`src/rtl/conv_window_sequencer_pkg.sv`:
```
// conv_pkg: shared widths, kernel-select and sequencer state types for the 3x3 convolution front end.
package conv_pkg;
  localparam int PIX_W = 8;
  localparam int WIN_N = 9;
  typedef enum logic [1:0] {KSEL_CLEAR = 2'd0, KSEL_SOBX = 2'd1, KSEL_SOBY = 2'd2, KSEL_BLUR = 2'd3} ksel_e;
  typedef enum logic [1:0] {ST_IDLE, ST_RUN, ST_FLUSH, ST_DONE} state_e;
endpackage

```
`src/rtl/conv_window_sequencer_line_buffer.sv`:
```
// conv_line_buffer: two-row pixel store; reads return pre-write contents, a write ages row B into row A.
module conv_line_buffer
  import conv_pkg::*;
#(
  parameter int IMG_W = 64
) (
  input  logic                     clk,
  input  logic                     we_i,
  input  logic [$clog2(IMG_W)-1:0] addr_i,
  input  logic [PIX_W-1:0]         wr_data_i,
  output logic [PIX_W-1:0]         rd_a_o,
  output logic [PIX_W-1:0]         rd_b_o
);
  logic [PIX_W-1:0] row_a_q [IMG_W];
  logic [PIX_W-1:0] row_b_q [IMG_W];
  assign rd_a_o = row_a_q[addr_i];
  assign rd_b_o = row_b_q[addr_i];
  always_ff @(posedge clk) begin
    if (we_i) begin
      row_a_q[addr_i] <= row_b_q[addr_i];
      row_b_q[addr_i] <= wr_data_i;
    end
  end
endmodule

```
`src/rtl/conv_window_sequencer.sv`:
```
// conv_window_sequencer: streams a raster frame into 3x3 windows for the convolution datapath.
// Optional CONV_FRAME_CNT_EN adds a 16-bit completed-frame counter; otherwise frame_count is 0.
module conv_window_sequencer
  import conv_pkg::*;
#(
  parameter int IMG_W = 64,
  parameter int IMG_H = 64
) (
  input  logic                   clk,
  input  logic                   resetn,
  input  logic                   start,
  input  logic [1:0]             kernel_sel_in,
  input  logic                   pix_valid,
  input  logic [PIX_W-1:0]       pix_data,
  output logic                   pix_ready,
  output logic [WIN_N*PIX_W-1:0] window,
  output logic [1:0]             kernel_sel,
  output logic                   conv_ena,
  output logic                   out_valid,
  output logic                   busy,
  output logic                   frame_done,
  output logic [15:0]            frame_count
);
  localparam int CW = $clog2(IMG_W);
  localparam int RW = $clog2(IMG_H);
  state_e                 state_q;
  ksel_e                  ksel_q;
  logic [CW-1:0]          col_q;
  logic [RW-1:0]          row_q;
  logic [WIN_N*PIX_W-1:0] win_q, win_d;
  logic                   conv_ena_q, out_valid_q;
  logic [PIX_W-1:0]       new_col [3];
  logic                   acc, col_wrap, row_wrap;
  assign acc      = pix_valid && state_q == ST_RUN;
  assign col_wrap = col_q == CW'(IMG_W - 1);
  assign row_wrap = row_q == RW'(IMG_H - 1);
  conv_line_buffer #(.IMG_W(IMG_W)) u_lb (
    .clk      (clk),
    .we_i     (acc),
    .addr_i   (col_q),
    .wr_data_i(pix_data),
    .rd_a_o   (new_col[0]),
    .rd_b_o   (new_col[1])
  );
  assign new_col[2] = pix_data;
  // Each window row shifts toward column 0; the newest column enters at column 2.
  always_comb begin
    win_d = win_q;
    for (int r = 0; r < 3; r++) begin
      win_d[PIX_W*(3*r)+:PIX_W]   = win_q[PIX_W*(3*r+1)+:PIX_W];
      win_d[PIX_W*(3*r+1)+:PIX_W] = win_q[PIX_W*(3*r+2)+:PIX_W];
      win_d[PIX_W*(3*r+2)+:PIX_W] = new_col[r];
    end
  end
  always_ff @(posedge clk) begin
    if (!resetn) begin
      state_q     <= ST_IDLE;
      ksel_q      <= KSEL_CLEAR;
      col_q       <= '0;
      row_q       <= '0;
      win_q       <= '0;
      conv_ena_q  <= 1'b0;
      out_valid_q <= 1'b0;
    end else begin
      conv_ena_q  <= acc && row_q >= RW'(2) && col_q >= CW'(2);
      out_valid_q <= conv_ena_q;
      if (acc) begin
        win_q <= win_d;
        col_q <= col_wrap ? '0 : col_q + 1'b1;
        if (col_wrap) row_q <= row_wrap ? '0 : row_q + 1'b1;
      end
      case (state_q)
        ST_IDLE: if (start) begin
          state_q <= ST_RUN;
          ksel_q  <= ksel_e'(kernel_sel_in);
          col_q   <= '0;
          row_q   <= '0;
        end
        ST_RUN:   if (acc && col_wrap && row_wrap) state_q <= ST_FLUSH;
        ST_FLUSH: state_q <= ST_DONE;
        default:  state_q <= ST_IDLE;
      endcase
    end
  end
  assign pix_ready  = state_q == ST_RUN;
  assign busy       = state_q != ST_IDLE;
  assign frame_done = state_q == ST_DONE;
  assign window     = win_q;
  assign kernel_sel = ksel_q;
  assign conv_ena   = conv_ena_q;
  assign out_valid  = out_valid_q;
`ifdef CONV_FRAME_CNT_EN
  logic [15:0] frame_cnt_q;
  always_ff @(posedge clk) begin
    if (!resetn) frame_cnt_q <= '0;
    else if (state_q == ST_DONE) frame_cnt_q <= frame_cnt_q + 16'd1;
  end
  assign frame_count = frame_cnt_q;
`else
  assign frame_count = '0;
`endif
endmodule

```
`config.mk`:
```
export PLATFORM = asap7
export DESIGN_NAME = conv_window_sequencer
export DESIGN_NICKNAME = d
export VERILOG_FILES = /design/src/rtl/conv_window_sequencer_pkg.sv /design/src/rtl/conv_window_sequencer_line_buffer.sv /design/src/rtl/conv_window_sequencer.sv
export SDC_FILE = /design/constraint.sdc
export NUM_CORES = 1
export LEC_CHECK = 0
export ABC_AREA = 1
export BUFFER_PORTS_ARGS = -buffer_cell BUFx2_ASAP7_75t_R
export CORE_ASPECT_RATIO = 0.8
export CORE_MARGIN = 1.2
export CORE_UTILIZATION = 38
export CORNER = BC
export CTS_CLUSTER_DIAMETER = 40
export DETAILED_ROUTE_END_ITERATION = 6
export PLACE_DENSITY = 0.6
export SYNTH_ARGS = -nofsm -noshare
export SYNTH_HDL_FRONTEND = slang
export SYNTH_SLANG_ARGS = --single-unit
```
`constraint.sdc`:
```
# times in ps, capacitances in fF
create_clock -name clk -period 270 [get_ports clk]
set_input_delay 40.5 -clock clk [delete_from_list [all_inputs] [get_ports clk]]
set_output_delay 40.5 -clock clk [all_outputs]
set_load 2 [all_outputs]
```
==> results of run 1 <==
logic make-up (layout without fill, tap and decap cells):
| logic type | after synthesis | after routing | share of synthesized area |
|---|---|---|---|
| flip-flops | 1114 | 1114 | 0.4048 |
| other | 1 | 16 | 0.00005451 |
| buffers and inverters | 1249 | 1612 | 0.1028 |
| AO/OA/AOI/OAI | 2158 | 2158 | 0.2909 |
| AND/OR/NAND/NOR | 1798 | 1798 | 0.2014 |
layout make-up:
class	count	area, µm²	area share
clock inverter	14	1.808	0.002032
multi-input combinational	3956	396.0	0.4451
clock buffer	89	29.82	0.03352
tie	16	0.6998	0.0007868
tap	455	13.27	0.01492
sequential	1114	324.9	0.3653
inverter	717	31.84	0.03580
timing repair buffer	792	91.18	0.1025
placed cells by master, fill, tap and decap left out, types with 5 or more instances in the layout:
master,n
NAND3x1,14
OAI21x1,325
TIELOx1,16
BUFx12f,47
BUFx4f,23
INVx1,699
INVx3,8
OAI22x1,5
AND3x1,232
NOR2x2,16
OA21x2,197
BUFx2,124
AOI21x1,841
AND2x2,363
AOI211x1,38
DFFHQNx1,1110
AOI22x1,56
BUFx24,54
INVx2,12
NAND2x1,268
NOR2x1,797
OR2x2,55
BUFx3,358
BUFx12,12
AND2x4,7
BUFx6f,255
NOR3x1,28
AO21x1,683
BUFx16f,5
NAND2x2,8
metrics by stage:
step                hold slack (ps)  power [µW]
CTS                          0.9098       14540
floorplan                     35.97        8508
global route                  4.159       14910
global placement              37.37        8825
detailed placement            37.95        8830
finish                        12.52       14640
power groups by stage:
stage	Sequential, µW	Clock (µW)	Combinational, µW
2_1_floorplan	6680	0	1830
3_3_place_gp	6690	0	2140
3_5_place_dp	6690	0	2140
4_1_cts	6470	5660	2410
5_1_grt	6460	5830	2620
6_report	6460	5650	2530
flip-flops by register name (all words and copies together), names as in the netlist:
signal / flops
out_valid: 1
col_q: 6
u_lb.row_b_q: 512
state_q: 2
u_lb.row_a_q: 512
window: 72
kernel_sel: 2
row_q: 6
conv_ena: 1
tightest hold or removal path: cells and delay by family:
family / cells / cell delay (ps)
buffers and inverters: 2 / 34
AO/OA/AOI/OAI: 2 / 29
path summary, 6_finish.rpt:
| check | from | end | cells after the start |
|---|---|---|---|
| setup / recovery | col_q[0]$_SDFF_PN0_ | u_lb.row_a_q[33][5]$_DFFE_PP_ | 15 |
| hold / removal | resetn | window[25]$_SDFFE_PN0P_ | 4 |
| setup reg to reg | col_q[0]$_SDFF_PN0_ | u_lb.row_a_q[33][5]$_DFFE_PP_ | 15 |
| hold reg to reg | conv_ena$_SDFF_PN0_ | out_valid$_SDFF_PN0_ | 1 |
timing repair:
action | CTS | global route
setup buffers | 33 | 15
hold buffers | 25 | 0
pin swaps | 73 | 40
gates cloned | 8 | 4
gates resized for setup | 104 | 34
hold endpoints to repair | 47 | 0
setup endpoints to repair | 689 | 817
metal layers:
layer  share of wire  wire (µm)  up-vias
M1                 -          -    20960
M2              0.43       9431    31790
M3              0.44       9467     3336
M4              0.12       2517      266
M5             0.015        326        2
M6          0.000092          2        0
M7                 0          0        -
==> impl_metrics.ini, run 1 <==
[status]
status = finished with violations
violations = negative setup slack

[timing]
relSlewSlack = 0.4805
worst_slack_ps = -44.10
fin_crit_sh = 1.163
min_period_ps = 314.1
worst_clock_skew_ps = 11.53
slew_viol_final = 0
hold_viol = 0
grt_setup_unrepaired = yes
setup_viol = 745
setup_tns_ps = -18860
worst_pin_slew_ps = 166.2
max_freq_ghz = 3.184

[logic_synthesis]
yosys_register_bits = 1114
yosysTopAreaCell = DFFHQNx1
synth-seq-area-share = 0.4048
synth.most_common_cell = DFFHQNx1
synth_common_cells = DFFHQNx1, AOI21x1, NOR2x1
syn_avg_cell_area_um2 = 0.1270
ys.flop_type = DFFHQNx1
syn_area_um2 = 802.4
postSynth.asyncResetShare = 0
synth_cell_types = 40
synthTopCellsByArea = DFFHQNx1, AOI21x1, NOR2x1
synth_top_area_share = 0.4048
synth_cells = 6320
yosysWarnings = 2

[pwr]
p_leak_uw = 0.6634
internal_power_uw = 10790
pwr-share-clk = 0.386
peakVddDrop_mv = 8.652
pwr_density_cell_nw_per_um2 = 16460
power_frac_seq = 0.441
switching_power_uw = 3850
switching_share = 0.2629
p_comb_frac = 0.173

[routing]
wl_per_cell_um = 3.040
wl_mm = 21.75
first_pass_iters = 4
vias = 56350
route.detailed.drc = 0
drtIter0Drc = 1003
drtAntennaViolNets = 0
vias_per_cell = 7.878

[final_layout]
fin_area_um2 = 889.5
utilization = 0.4253
antenna_cells = 0
fillers = 9875
area_delta_synth_final_pct = 10.85
drive_above_1_share = 0.2351
final_nets = 6666
final_cells = 7153

[critical_path]
cp_num_buf_inv = 6
end_kind = register
cpPeakStageDelay_ps = 50
r2r_slack_ps = -44
cp_top_family = buffers and inverters
crit_type = reg2reg
cp.required_ps = 338
path_max_fanout = 11
cp.arrival_ps = 382
crit_chain = BUFx6f > BUFx6f > INVx6 > NOR2x2 > BUFx6f > NAND2x1 > NAND2x1 > OAI21x1 > NOR2x1 > OAI21x1 > NAND2x1 > NOR2x2 > BUFx6f > BUFx6f > AOI21x1
crit_top_cell = BUFx6f
setup.worst_path.start_class = register
critPathSlowestCell = DFFHQNx3

[grt]
busiest_layer = M2
grt_max_degree = 56
grtUsagem4 = 0.02877
overflow = 0
gr-usage-all-layers = 0.1077
first_global_vias = 47470
grt_pass1_wl_mm = 30.86
grt_use_m3 = 0.1961
grt_use_m2 = 0.2906

[place]
gp_congestion = 0.6005
place_area_um2 = 842.2
portBuffers = 92
dp_cells = 6967
dp_hpwl_mm = 15.80
pre_cts_slack_ps = -38.61

[cts]
root_buffer = BUFx16f
cts_tree = done
clock_sinks = 1114
cts.htree.levels = 2
numCtsBuffers = 55
clk_latency_ps = 82
clk_pin_slew_ps = 15
clockBufferDepth = 3

[floorplan]
core-area_um2 = 2092
io-pin-count = 109
chipWidth_um = 53.78
dieArea_um2 = 2339
die_h_um = 43.50
rows = 151
initial_core_util = 0.3837

[flow_run]
maxCapViolations = 0

[worst_hold_path]
hold_class = in2reg
Power figures use the tool's default switching activity.
==> inputs of run 2 (changes only) <==
ABC_AREA = default   (was 1)
==> run 2 against run 1 <==
Power is 7.8% lower. Count of clock-buffer cells in the layout is 2 lower. The flow still finishes with violations (negative setup slack). Critical endpoint is now u_lb.row_a_q[14][5]$_DFFE_PP_. Sequential share of layout area is 2.1 points higher.
==> impl_metrics.ini, run 2 <==
[logic_synthesis]
synth_top_area_share = 0.4240
yosysWarnings = 2
syn_area_um2 = 766.2
yosysTopAreaCell = DFFHQNx1
synthTopCellsByArea = DFFHQNx1, NAND2x1, OA21x2
synth_cell_types = 38
synth.most_common_cell = NAND2x1
synth-seq-area-share = 0.4240
synth_cells = 5766
ys.flop_type = DFFHQNx1
postSynth.asyncResetShare = 0
synth_common_cells = NAND2x1, DFFHQNx1, OA21x2
syn_avg_cell_area_um2 = 0.1329
yosys_register_bits = 1114

[final_layout]
antenna_cells = 0
final_common_cell = NAND2x1
utilization = 0.4198
final_nets = 5953
area_delta_synth_final_pct = 9.709
drive_above_1_share = 0.4284
final_cells = 6427
final_cell_mix = NAND2x1, DFFHQNx1, OA21x2

[cts]
cts.htree.levels = 2
cts_tree = done
clk_pin_slew_ps = 20
clk_latency_ps = 81
root_buffer = BUFx16f
numCtsBuffers = 54
clockBufferDepth = 3
clock_sinks = 1114

[pwr]
p_comb_frac = 0.110
power_frac_seq = 0.479
internal_power_uw = 10330
switching_share = 0.2352
totalPowerFinal_uw = 13500
pwr-share-clk = 0.411
pwr_density_cell_nw_per_um2 = 16060
switching_power_uw = 3176
p_leak_uw = 0.6538
peakVddDrop_mv = 8.531

[routing]
vias = 53890
route.detailed.drc = 0
m4_length_mm = 2.366
wl_per_cell_um = 3.200
vias_per_cell = 8.385
first_pass_iters = 5
drt-m2-wl_mm = 8.808
drtAntennaViolNets = 0
wl_mm = 20.57
drtIter0Drc = 1182
dr_wl_m3_mm = 9.145

[timing]
worst_slack_ps = -61.04
grt_setup_unrepaired = yes
worst_pin_slew_ps = 159.3
fin_crit_sh = 1.226
relSlewSlack = 0.5020
worst_clock_skew_ps = 12.32
min_period_ps = 331.0
max_freq_ghz = 3.021
slew_viol_final = 0
setup_viol = 857
hold_viol = 0

[grt]
grt_max_degree = 54
grt_pass1_wl_mm = 29.07
first_global_vias = 45080
gr-usage-all-layers = 0.1052
overflow = 0

[floorplan]
chipWidth_um = 52.60
dieArea_um2 = 2239
core-area_um2 = 2002
io-pin-count = 109
die_h_um = 42.56
initial_core_util = 0.3826
rows = 148

[place]
dp_hpwl_mm = 14.19
dp_cells = 6268
gp_congestion = 0.5932
portBuffers = 92

[critical_path]
path_max_fanout = 9
cp.arrival_ps = 402
setup.worst_path.start_class = register
crit_type = reg2reg
cp.required_ps = 341
end_kind = register

[status]
status = finished with violations
violations = negative setup slack

[flow_run]
maxCapViolations = 0

[worst_hold_path]
hold_class = in2reg
==> run 2: path summary, 6_finish.rpt <==
check                 startpoint                            end  slack [ps]  depth (start not counted)
max          col_q[0]$_SDFF_PN0_  u_lb.row_a_q[14][5]$_DFFE_PP_         -61                         13
min                  pix_data[6]  u_lb.row_b_q[10][6]$_DFFE_PP_          11                          3
max reg2reg  col_q[0]$_SDFF_PN0_  u_lb.row_a_q[14][5]$_DFFE_PP_         -61                         13
min reg2reg  conv_ena$_SDFF_PN0_           out_valid$_SDFF_PN0_          44                          2
==> run 2: worst max-delay path: stages, from the launching register on <==
cell and delay, ps:
DFFHQNx3 50, BUFx6f 18, BUFx12f 17, BUFx6f 15
BUFx6f 14, BUFx6f 14, NAND2x1 7, OA211x2 26
OA33x2 26, AND3x4 22, OR5x2 36, BUFx6f 20
BUFx4f 22, OA21x2 19
==> run 2: timing repair <==
item,CTS,global route
hold buffers,18,0
gates cloned,4,11
resized for setup,77,48
setup buffers,6,23
endpoints found under the setup margin,838,925
pin swaps,12,23
endpoints found under the hold margin,58,0
==> run 2: power by group through the flow <==
stage / Combinational, µW / Sequential [µW] / Clock (µW)
floorplan: 1060 / 6670 / 0
global placement: 1340 / 6680 / 0
detailed placement: 1340 / 6680 / 0
CTS: 1420 / 6480 / 5560
global route: 1540 / 6460 / 5730
finish: 1490 / 6460 / 5550
==> run 2: through the flow <==
step	setup TNS (ps)	hold slack, ps	cell area [µm²]	worst slack (ps)
after global routing	-33572	0.3161	840.6	-63.67
after CTS	-25566	0.1773	834.7	-51.26
final	-29500	11.28	840.6	-61.04
after floorplan	0	42.99	766.9	2.827
after detailed placement	-30399	43.61	797.5	-56.90
after global placement	-29518	43.63	797.5	-56.78
==> run 2: logic make-up (layout without fill, tap and decap cells) <==
| logic type | count (synthesis) | count (layout) | share of synthesized area |
|---|---|---|---|
| and+or+nand+nor | 1730 | 1730 | 0.1984 |
| other | 1 | 16 | 0.00005709 |
| DFF | 1114 | 1114 | 0.4240 |
| buffers and inverters | 939 | 1139 | 0.08301 |
| AOI/OAI and AO/OA | 1979 | 1979 | 0.2940 |
| xor gates and xnor gates | 3 | 3 | 0.0006280 |
==> run 2: cell type report <==
class	instances	area, µm²
flip-flops and latches	1114	324.9
fillers	9279	1162
tie cells	16	0.6998
multi-input cells	3712	378.3
clock inverters	11	1.545
repair buffers	689	77.29
well taps	446	13.01
inverters	352	15.57
clock buffers	87	29.29
==> run 2: metal layers <==
metal / up-vias / track usage / share of wire
M1: 19680 / - / -
M2: 30750 / 0.2786 / 0.43
M3: 3273 / 0.1962 / 0.44
M4: 189 / 0.02961 / 0.12
M5: 4 / 0.009645 / 0.011
M6: 0 / 0 / 0.00058
M7: - / 0 / 0
==> inputs of run 3 (changes only) <==
CELL_PAD_IN_SITES_DETAIL_PLACEMENT = 1   (was default)
CELL_PAD_IN_SITES_GLOBAL_PLACEMENT = 2   (was default)
PLACE_DENSITY = 0.79   (was 0.6)
SETUP_SLACK_MARGIN = 50.0   (was default)
==> run 3 against run 2 <==
The run still ends with negative setup slack unresolved. Utilization up 0.51 points. Routed wire length up 7.0%. Worst setup slack better by 0.20 ps. Power down 0.11%. Final cell count up 0.90%. Clock skew about the same. Critical path depth down 2. Sequential power about the same. Flip-flop and latch count unchanged. Cell area up 1.2%. Critical endpoint is now u_lb.row_a_q[54][4]$_DFFE_PP_. Largest power group unchanged.
==> impl_metrics.ini, run 3 (synthesis results as in run 2) <==
[status]
status = finished with violations
violations = negative setup slack

[pwr]
switching_share = 0.2397
switching_power_uw = 3233
p_leak_uw = 0.6700
totalPowerFinal_uw = 13490
p_comb_frac = 0.110
internal_power_uw = 10250
pwr-share-clk = 0.410
power_frac_seq = 0.480
peakVddDrop_mv = 11.11
pwr_density_cell_nw_per_um2 = 15850

[floorplan]
chipWidth_um = 52.60
io-pin-count = 109
dieArea_um2 = 2239
initial_core_util = 0.3826
rows = 148
die_h_um = 42.56
core-area_um2 = 2002

[routing]
m4_length_mm = 2.480
dr_wl_m3_mm = 9.510
vias_per_cell = 8.466
wl_per_cell_um = 3.392
drt-m2-wl_mm = 9.718
wl_mm = 22.00
drtAntennaViolNets = 0
drtIter0Drc = 1026
route.detailed.drc = 0
vias = 54900
first_pass_iters = 4

[critical_path]
path_max_fanout = 37
end_kind = register
crit_type = reg2reg
setup.worst_path.start_class = register
rr_worst_depth = 11
cp.arrival_ps = 401
cp.required_ps = 340

[worst_hold_path]
hold_path_depth = 3
hold_class = in2reg

[flow_run]
maxCapViolations = 0

[final_layout]
final_common_cell = NAND2x1
final_cells = 6485
antenna_cells = 0
final_nets = 6011
area_delta_synth_final_pct = 11.04
drive_above_1_share = 0.4511
fillers = 11600
final_cell_mix = NAND2x1, DFFHQNx1, OA21x2

[cts]
clock_sinks = 1114
cts.htree.levels = 2
clk_latency_ps = 82
numCtsBuffers = 57
clk_pin_slew_ps = 15
clockBufferDepth = 3
root_buffer = BUFx16f
cts_tree = done

[timing]
relSlewSlack = 0.2108
slew_viol_final = 0
setup_viol = 895
worst_slack_ps = -60.83
whs_ps = 14.80
hold_viol = 0
worst_pin_slew_ps = 252.5
grt_setup_unrepaired = yes
max_freq_ghz = 3.023
worst_clock_skew_ps = 12.34
fin_crit_sh = 1.225
min_period_ps = 330.8

[place]
dp_cells = 6350
portBuffers = 92
dp_hpwl_mm = 15.77
gp_congestion = 0.5947

[grt]
grt_pass1_wl_mm = 31.19
overflow = 0
gr-usage-all-layers = 0.1138
first_global_vias = 47600
grt_max_degree = 105
-- run 3: cell types whose count changed in the layout (fill, tap and decap cells not counted), moves of 21 or more --
cell	before	now
BUFx12f	38	13
BUFx3	326	350
NAND2x2	0	97
BUFx6f	196	255
AND2x4	2	23
NAND2x1	1245	1148
AND2x2	275	254
-- run 3: power by group through the flow --
| stage | registers [µW] | clock network [µW] | logic [µW] |
|---|---|---|---|
| final | 6480 | 5530 | 1480 |
| after global routing | 6480 | 5730 | 1540 |
| after CTS | 6480 | 5550 | 1460 |
| after detailed placement | 6690 | 0 | 1430 |
| after global placement | 6690 | 0 | 1430 |
| after floorplan | 6680 | 0 | 1150 |
-- run 3: worst paths after layout --
check | start | slack, ps | end
worst max-delay path | col_q[0]$_SDFF_PN0_ | -61 | u_lb.row_a_q[54][4]$_DFFE_PP_
worst max register to register | col_q[0]$_SDFF_PN0_ | -61 | u_lb.row_a_q[54][4]$_DFFE_PP_
worst min register to register | conv_ena$_SDFF_PN0_ | 36 | out_valid$_SDFF_PN0_
worst min-delay path | resetn | 15 | window[7]$_SDFFE_PN0P_
-- run 3: area by class of cell --
cell class / instances / area (µm²) / area share
Clock buffer: 89 / 28.97 / 0.03405
Timing Repair Buffer: 744 / 80.76 / 0.09492
Sequential cell: 1114 / 324.9 / 0.3819
Tie cell: 16 / 0.6998 / 0.0008226
Clock inverter: 12 / 1.691 / 0.001988
Inverter: 352 / 15.48 / 0.01820
Tap cell: 446 / 13.01 / 0.01529
Multi-Input combinational cell: 3712 / 385.2 / 0.4528
-- run 3: metrics by stage --
step                utilization  setup TNS (ps)  area, µm²  setup WS (ps)
finish                   0.4249          -28370      850.8         -60.83
global route             0.4249          -31952      850.8         -61.50
CTS                      0.4242          -23709      849.5         -47.61
detailed placement       0.4069          -23109      814.8         -50.50
global placement         0.4069          -23347      814.8         -51.19
floorplan                     -               0      789.4          6.873
-- run 3: worst max-delay path, stage by stage (launching register included) --
cell      delay [ps]
DFFHQNx3          60
BUFx6f            22
BUFx12f           17
BUFx4f            27
NAND2x1            8
OA211x2           20
OA33x2            19
AND4x2            30
OR5x1             20
BUFx3             18
BUFx6f            17
OA21x2            23
-- run 3: what timing repair did --
action                     in CTS  in global routing
resized for setup              32                 19
hold endpoints to repair       56                  0
setup buffers                   3                  4
pin swaps                      13                 10
setup endpoints to repair    1084               1107
hold buffers                   25                  0
gates cloned                    2                  0
-- run 3: metal layers --
metal	global-route usage	share of wire
M5	0.01166	0.013
M3	0.2076	0.43
M4	0.03204	0.11
M6	0	0.00018
M2	0.3056	0.44
M7	0	0
